### src/rtl/cpu_ctrl_pkg.sv
// Shared definitions for the multi-cycle controller: FSM states, opcode map and idle ALU code.
// Build option CTRL_ILLEGAL_TRAP_EN (used by multicycle_control) traps reserved opcodes.
package cpu_ctrl_pkg;

  typedef enum logic [2:0] {
    StIdle,
    StFetch,
    StDecode,
    StExec,
    StMem,
    StWb,
    StHalt
  } ctrl_state_e;

  localparam logic [3:0] OP_ADDI_R = 4'b0000;
  localparam logic [3:0] OP_SLL    = 4'b0001;
  localparam logic [3:0] OP_SLR    = 4'b0010;
  localparam logic [3:0] OP_MOV    = 4'b0011;
  localparam logic [3:0] OP_OR     = 4'b0100;
  localparam logic [3:0] OP_XOR    = 4'b0101;
  localparam logic [3:0] OP_ADD    = 4'b0110;
  localparam logic [3:0] OP_ADDI   = 4'b0111;
  localparam logic [3:0] OP_BNE    = 4'b1000;
  localparam logic [3:0] OP_BEQ    = 4'b1001;
  localparam logic [3:0] OP_MOVI   = 4'b1010;
  localparam logic [3:0] OP_SW     = 4'b1011;
  localparam logic [3:0] OP_LW     = 4'b1100;
  localparam logic [3:0] OP_HALT   = 4'b1110;
  localparam logic [3:0] OP_NOP    = 4'b1111;

  localparam logic [3:0] ALUOP_NOP = 4'b1111;

endpackage

### src/rtl/mem_wait_timer.sv
// Counts MEM cycles spent without mem_ready; expired flags the cycle whose increment hits LIMIT.
module mem_wait_timer #(
  parameter int unsigned LIMIT = 15
) (
  input  logic clk,
  input  logic rst_n,
  input  logic clear,
  input  logic enable,
  output logic expired
);

  logic [7:0] r_count;

  always_ff @(posedge clk) begin
    if (!rst_n) begin
      r_count <= 8'd0;
    end else if (clear) begin
      r_count <= 8'd0;
    end else if (enable) begin
      r_count <= r_count + 8'd1;
    end
  end

  // Widened compare so LIMIT=255 cannot wrap.
  assign expired = enable && (({1'b0, r_count} + 9'd1) == 9'(LIMIT));

endmodule

### src/rtl/multicycle_control.sv
// Multi-cycle FETCH/DECODE/EXEC/MEM/WB controller with memory handshake timeout and halt.
// Define CTRL_ILLEGAL_TRAP_EN to trap reserved opcodes (err + HALT) instead of running them as NOP.
module multicycle_control
  import cpu_ctrl_pkg::*;
#(
  parameter int unsigned OPW         = 4,
  parameter int unsigned MEM_TIMEOUT = 15
) (
  input  logic           clk,
  input  logic           rst_n,
  input  logic           start,
  input  logic [OPW-1:0] instr,
  input  logic           equal,
  input  logic           mem_ready,
  output logic           pc_en,
  output logic           ir_write,
  output logic           RegDst,
  output logic           Branch,
  output logic           MemtoReg,
  output logic           MemRead,
  output logic           MemWrite,
  output logic           ALUsrc,
  output logic           RegWrite,
  output logic [OPW-1:0] ALUOp,
  output logic           busy,
  output logic           err
);

  localparam logic [OPW-1:0] AluOpIdle = {OPW{ALUOP_NOP[0]}};

  ctrl_state_e    r_state, w_state_next;
  logic [OPW-1:0] r_op;
  logic           r_err;
  logic           w_trap, w_expired;

  function automatic logic is_op(input logic [OPW-1:0] op, input logic [3:0] code);
    return op == OPW'(code);
  endfunction

  // Decode of the incoming opcode, used only for the DECODE branch.
  logic w_in_nop, w_in_halt, w_in_rsvd;
  assign w_in_nop  = is_op(instr, OP_NOP);
  assign w_in_halt = is_op(instr, OP_HALT);
  assign w_in_rsvd = !(is_op(instr, OP_ADDI_R) || is_op(instr, OP_SLL) || is_op(instr, OP_SLR) ||
                       is_op(instr, OP_MOV) || is_op(instr, OP_OR) || is_op(instr, OP_XOR) ||
                       is_op(instr, OP_ADD) || is_op(instr, OP_ADDI) || is_op(instr, OP_BNE) ||
                       is_op(instr, OP_BEQ) || is_op(instr, OP_MOVI) || is_op(instr, OP_SW) ||
                       is_op(instr, OP_LW) || w_in_halt || w_in_nop);

  // Decode of the latched opcode, drives all datapath strobes.
  logic w_lw, w_sw, w_beq, w_bne, w_reg_dst, w_alu_src;
  assign w_lw      = is_op(r_op, OP_LW);
  assign w_sw      = is_op(r_op, OP_SW);
  assign w_beq     = is_op(r_op, OP_BEQ);
  assign w_bne     = is_op(r_op, OP_BNE);
  assign w_reg_dst = is_op(r_op, OP_ADDI_R) || is_op(r_op, OP_SLL) || is_op(r_op, OP_SLR) ||
                     is_op(r_op, OP_MOV) || is_op(r_op, OP_OR) || is_op(r_op, OP_XOR) ||
                     is_op(r_op, OP_ADD) || w_lw;
  assign w_alu_src = is_op(r_op, OP_ADDI_R) || is_op(r_op, OP_SLL) || is_op(r_op, OP_SLR) ||
                     is_op(r_op, OP_ADDI) || is_op(r_op, OP_MOVI) || w_sw || w_lw;

  mem_wait_timer #(
    .LIMIT (MEM_TIMEOUT)
  ) u_mem_wait_timer (
    .clk     (clk),
    .rst_n   (rst_n),
    .clear   (r_state != StMem),
    .enable  ((r_state == StMem) && !mem_ready),
    .expired (w_expired)
  );

  always_comb begin
    w_state_next = r_state;
    w_trap       = 1'b0;
    unique case (r_state)
      StIdle:   if (start) w_state_next = StFetch;
      StFetch:  w_state_next = StDecode;
      StDecode: begin
        if (w_in_nop) begin
          w_state_next = StFetch;
        end else if (w_in_halt) begin
          w_state_next = StHalt;
        end else if (w_in_rsvd) begin
`ifdef CTRL_ILLEGAL_TRAP_EN
          w_state_next = StHalt;
          w_trap       = 1'b1;
`else
          w_state_next = StFetch;
`endif
        end else begin
          w_state_next = StExec;
        end
      end
      StExec: begin
        if (w_lw || w_sw)        w_state_next = StMem;
        else if (w_beq || w_bne) w_state_next = StFetch;
        else                     w_state_next = StWb;
      end
      // mem_ready wins over a simultaneous timeout.
      StMem: begin
        if (mem_ready)      w_state_next = w_lw ? StWb : StFetch;
        else if (w_expired) w_state_next = StHalt;
      end
      StWb:    w_state_next = StFetch;
      StHalt:  w_state_next = StHalt;
      default: w_state_next = StIdle;
    endcase
  end

  always_ff @(posedge clk) begin
    if (!rst_n) begin
      r_state <= StIdle;
      r_op    <= AluOpIdle;
      r_err   <= 1'b0;
    end else begin
      r_state <= w_state_next;
      if (r_state == StDecode) r_op <= instr;
      if (w_trap || w_expired) r_err <= 1'b1;
    end
  end

  always_comb begin
    pc_en    = 1'b0;
    ir_write = 1'b0;
    RegDst   = 1'b0;
    Branch   = 1'b0;
    MemtoReg = 1'b0;
    MemRead  = 1'b0;
    MemWrite = 1'b0;
    ALUsrc   = 1'b0;
    RegWrite = 1'b0;
    ALUOp    = AluOpIdle;
    busy     = (r_state != StIdle) && (r_state != StHalt);
    err      = r_err;
    case (r_state)
      StFetch: begin
        pc_en    = 1'b1;
        ir_write = 1'b1;
      end
      StExec: begin
        ALUOp  = r_op;
        RegDst = w_reg_dst;
        ALUsrc = w_alu_src;
        Branch = (w_beq && equal) || (w_bne && !equal);
      end
      StMem: begin
        ALUOp    = r_op;
        MemRead  = w_lw;
        MemWrite = w_sw;
      end
      StWb: begin
        ALUOp    = r_op;
        RegDst   = w_reg_dst;
        ALUsrc   = w_alu_src;
        MemtoReg = w_lw;
        RegWrite = 1'b1;
      end
      default: ;
    endcase
  end

endmodule

### config.mk
export PLATFORM = asap7
export DESIGN_NAME = multicycle_control
export DESIGN_NICKNAME = d
export VERILOG_FILES = /design/src/rtl/cpu_ctrl_pkg.sv /design/src/rtl/mem_wait_timer.sv /design/src/rtl/multicycle_control.sv
export SDC_FILE = /design/constraint.sdc
export NUM_CORES = 1
export LEC_CHECK = 0
export ABC_AREA = 1
export BUFFER_PORTS_ARGS = -buffer_cell BUFx3_ASAP7_75t_R
export CORE_MARGIN = 1
export CORE_UTILIZATION = 52
export CORNER = BC
export CTS_BUF_LIST = BUFx8_ASAP7_75t_R
export DETAILED_ROUTE_END_ITERATION = 16
export GPL_TIMING_DRIVEN = 0
export PLACE_DENSITY = 0.76
export REMOVE_ABC_BUFFERS = 1
export SLEW_MARGIN = 20
export SYNTH_ARGS = -nofsm -noshare
export SYNTH_HDL_FRONTEND = slang
export SYNTH_HIERARCHICAL = 1
export SYNTH_MINIMUM_KEEP_SIZE = 0
export SYNTH_SLANG_ARGS = --single-unit
### constraint.sdc
# times in ps, capacitances in fF
create_clock -name clk -period 620 [get_ports clk]
set_input_delay 62 -clock clk [delete_from_list [all_inputs] [get_ports clk]]
set_output_delay 62 -clock clk [all_outputs]
set_load 5 [all_outputs]
# Yosys cells after proc, flatten, opt, wreduce, memory -nomap -nowiden
# Index checks and enable logic that the tools add are counted.
# word_totals
ff_bits	16
inputBits	9
elab_cells	106
# classes
add_sub_neg	2
eq_ne	37
muxes	19
n_bitwise	1
reduce_logical	43
# ops
operator	n
== test 4 bit, second input constant	12
== test 4 x 3 -> 1 bit, second input constant	8
logical OR 1 bit	28
2-to-1 mux 3 bit	8
case mux 3 bit (7 select lines)	1
== test 4 x 2 -> 1 bit, second input constant	4
adder 8 x 1 -> 9 bit, second input constant	1
== test 3 bit, second input constant	3
== test 9 x 4 -> 1 bit, second input constant	1
inequality test 3 bit, second input constant	3
adder 8 x 1 -> 8 bit, second input constant	1
== test 4 x 1 -> 1 bit, second input constant	2
logical NOT 4 bit	2
2-to-1 mux 1 bit	8
== test 3 x 2 -> 1 bit, second input constant	2
logical AND 1 bit	5
2-to-1 mux 4 bit	1
OR reduction 2 bit	2
== test 3 x 1 -> 1 bit, second input constant	1
logical NOT 3 bit	1
nonzero test 3 bit	1
OR reduction 3 bit	1
logical NOT 1 bit	2
2-to-1 mux 2 bit	1
other kinds (3)	3

# Depth between registers and ports, before layout
# logic_depth
ltp_word	19
mapped_depth	13

# Cells and area by module
# Netlist, hierarchy kept.
# modules_own_cells
module	instances	cells_per_inst	area_each_um2
multicycle_control	1	95	10.119
mem_wait_timer	1	53	6.838

# Least setup slack after synthesis
# Ideal clock, no wire load.
# synth_timing
kind	reg-to-output
from	register r_state[1]
to	output ALUOp[0]
t_arrival_ps	154.0
required_time_ps	558.0
path_slack_ps	404.0
path_stages_with_launch	6
n_path_buf	0
path_cell_list	DFFHQNx1 > INVx2 > NOR3x1 > NOR2x1 > NAND2x1 > NAND2x1
# synth_via
elab_chain_cells	3
elab_cells_between_ends	5
cone_classes	3 x eq/ne; 1 x mux; 1 x reduce/logical
# synth_lines
item	line_no	source
start: declaration	multicycle_control.sv:31	ctrl_state_e r_state, w_state_next;
start signal: assignment	multicycle_control.sv:112	r_state <= StIdle;
start signal: assignment	multicycle_control.sv:116	r_state <= w_state_next;
== test 3 bit / == test 3 x 2 -> 1 bit (equally long branches)	multicycle_control.sv:135	case (r_state)
OR reduction 3 bit (no source line) *	n/a	
2-to-1 mux 4 bit *	multicycle_control.sv:135	
end: declaration	multicycle_control.sv:24	output logic [OPW-1:0] ALUOp,
# Every way passes the cells marked *; elsewhere a longest branch is shown, timed or not.

# Worst setup path in the final report
# layout_timing
from	register r_state[0]
to	output ALUOp[1]
# Same word-level chain as after synthesis.

==> results.md <==
* Switching Share at 0.3109
* CTS hold repair buffers at 0
* Mapped cell area at 16.96 um^2
* Drt via density at 5.703
* CTS Buffer Depth at 2
* Worst ir drop on vdd at 2.948 mV
* CTS clk-pin slew, worst paths at 11 ps
* NetSw at 0.03882 mW
* Final Skew at 1.309 ps
* Reg2reg path depth at 12
* Global placement routability congestion at 0.4871
* Most frequent CP cell: NAND2x1
* First-pass GRT wire length at 492 um
* Syn avg cell area at 0.1146 um^2
* Outcome: completed
* Syn Inst Count at 148
* Setup tns final at 0 ps
* Core ar. at 30.62 um^2
* Ant. Diodes at 0
* PwrDens at 6078 nW/um^2
* Area Overhead vs Synth at 21.15%
* Fin area at 20.54 um^2
* Vias in the first global route at 1,222
* Total of max-cap violations at 0
* # fillers at 182
* First drt pass iteration count at 2
* Setup Fix Bufs, Post-CTS at 0
* Crit-path slowest cell: DFFHQNx1
* Gr usage total at 0.06440
* Clock Latency Late Sink at 33 ps
* Final min period at 257.2 ps
* RSZ-0062 raised after global routing: false
* Max Slew Vio Count at 0
* Nets at 182
* Total grt overflow at 0
* Initial Util at 0.5538
* Synth cell types at 26
* DP HPWL at 244.6 um
* Critical Path Source Type: register
* M3 Routed Length at 142 um
* Hold Crit Class: input port to register
* Fin crit share at 0.4148
* Drt wl/cell at 1.340 um
* CP cell instances: INVx1 -> AND3x1 -> NOR2x1 -> NAND2x1 -> NAND2x1 -> BUFx3
* Area of the multi-input gates at 10.73 um^2
* Number of DRC markers in iteration 0 at 25
* Row cnt at 20
* Post-CTS sizing at 0
* Data arrival, critical path at 195 ps
* Flop and latch count out of synthesis at 16
* Synth warn at 33
* Htree depth at 1
* Required @ worst endpoint at 558 ps
* Area post-placement at 19.84 um^2
* Clock share of power at 0.341
* Fmax at 3.889 GHz
* Largest net degree at the start of global routing at 10
* Die footprint at 59.44 um^2
* Slew margin rel. at 0.8024
* WL M2 at 112 um
* Clk sinks at 16
* Detailed Route WL at 284 um
* Port bufs at 23
* Die X at 7.710 um
* Gate power share at 0.274
* # IOs at 24
* Storage element area at 4.666 um^2
* Final hold vios at 0
* Cell-internal power at 0.08602 mW
* Hold WS at 41.83 ps
* Setup CP Type: register to primary output
* P_leak at 13.27 nW
* Worst Setup End Kind: primary output
* CP Max Fanout at 7
* Antenna-violating nets left at 0
* Worst slew pin tran at 63.22 ps
* Total power at 0.1249 mW
* CTS Buf Count at 3
* CP max stage delay at 60 ps
* Root Driver: BUFx8
* Sequential power share at 0.385
* TritonCTS clock tree: done
* Total number of vias at 1,209
* Cells on Worst Hold Path at 2
* Final setup viols at 0
* Chip height at 7.710 um
* M4 WL at 20 um
* Ratio of cells with drive above 1 in the final layout at 0.3314
* Highest metal used: M5
* Residual DRC at 0
* Seq/Total Area, Yosys at 0.2752
[flip-flops by register name (all words and copies together) (netlist names)]
signal and flops:
err 1, r_op 4, r_state 3, u_mem_wait_timer/r_count 8
[per-stage QoR]
step	util	setup slack, ps	std cells
floorplan	-	394.6	145
global placement	0.6481	381.4	208
detailed placement	0.6481	380.3	208
CTS	0.6710	362.4	212
global route	0.6710	355.8	212
finish	0.6710	362.8	212
[synth_stat cells]
master	number	area [um^2]
NOR3x1	5	0.8019
NOR2x1	19	1.662
OA211x2	1	0.1166
AOI21x1	8	0.9331
AND4x1	1	0.1021
INVx4	1	0.08748
DFFHQNx1	16	4.666
NAND2x1	15	1.312
AND2x2	8	0.6998
INVx2	4	0.2333
AO21x1	14	1.225
OAI21x1	6	0.6998
NAND2x2	4	0.5832
AND2x4	1	0.1458
BUFx6f	1	0.1458
AOI211x1	1	0.1750
OR3x1	1	0.08748
INVx3	1	0.07290
XOR2x2	1	0.1604
AND3x1	6	0.5249
BUFx2	2	0.1458
NOR2x2	2	0.2916
OA21x2	7	0.7144
NAND3x1	2	0.3208
XOR2x1	1	0.1750
INVx1	20	0.8748
[critical path: cells and delay by family, from the launching register on]
family	cells	cell delay (ps)
simple gates	4	68
flops	1	60
buf+inv	2	31
[path summary, 6_finish.rpt]
path / from / end / slack [ps]
min: rst_n / err$_SDFFE_PN0P_ / 42
max reg2reg: r_state[0]$_SDFFE_PN0P_ / r_state[0]$_SDFFE_PN0P_ / 382
min reg2reg: u_mem_wait_timer/r_count[1]$_SDFFE_PP0P_ / u_mem_wait_timer/r_count[1]$_SDFFE_PP0P_ / 46
max: r_state[0]$_SDFFE_PN0P_ / ALUOp[1] / 363
[cells in the final DEF (no fill, tap or decap)]
cell type	count
AND2x4	1
AOI21x1	8
AND2x2	8
OAI21x1	6
BUFx3	23
OA21x2	7
DFFHQNx1	16
NAND2x1	15
AND4x1	1
NOR2x1	19
NOR2x2	2
INVx3	1
INVx4	1
NOR3x1	5
XOR2x2	1
INVx2	4
AOI211x1	1
BUFx8	4
NAND3x1	2
NAND2x2	4
OR3x1	1
AO21x1	14
XOR2x1	1
INVx1	20
AND3x1	6
OA211x2	1
[per-layer routing]
metal | up-vias | track usage
M7 | - | 0
M6 | 0 | 0
M5 | 0 | 0.02217
M4 | 15 | 0.02523
M3 | 46 | 0.1347
M2 | 633 | 0.1303
M1 | 515 | -
[layout make-up]
type / instances / area share
multi-input cells: 103 / 0.5224
well taps: 40 / 0.05678
clock buffers: 4 / 0.03407
flip-flops and latches: 16 / 0.2271
repair buffers: 23 / 0.09794
inverters: 26 / 0.06175
[power groups by stage]
| stage | sequential (mW) | combinational [mW] | clock, mW |
|---|---|---|---|
| detailed placement | 0.0492 | 0.0343 | 0 |
| CTS | 0.0480 | 0.0344 | 0.0428 |
| finish | 0.0480 | 0.0343 | 0.0426 |
| global placement | 0.0491 | 0.0342 | 0 |
| global route | 0.0482 | 0.0358 | 0.0441 |
| floorplan | 0.0487 | 0.0273 | 0 |
[kinds of logic after synthesis]
kind of cell	after synthesis	synth area share
buffers and inverters	29	0.09200
AND/OR/NAND/NOR	64	0.3852
XOR/XNOR	2	0.01978
flip-flops	16	0.2752
AO/OA/AOI/OAI	37	0.2279
Power figures use the tool's default switching activity.
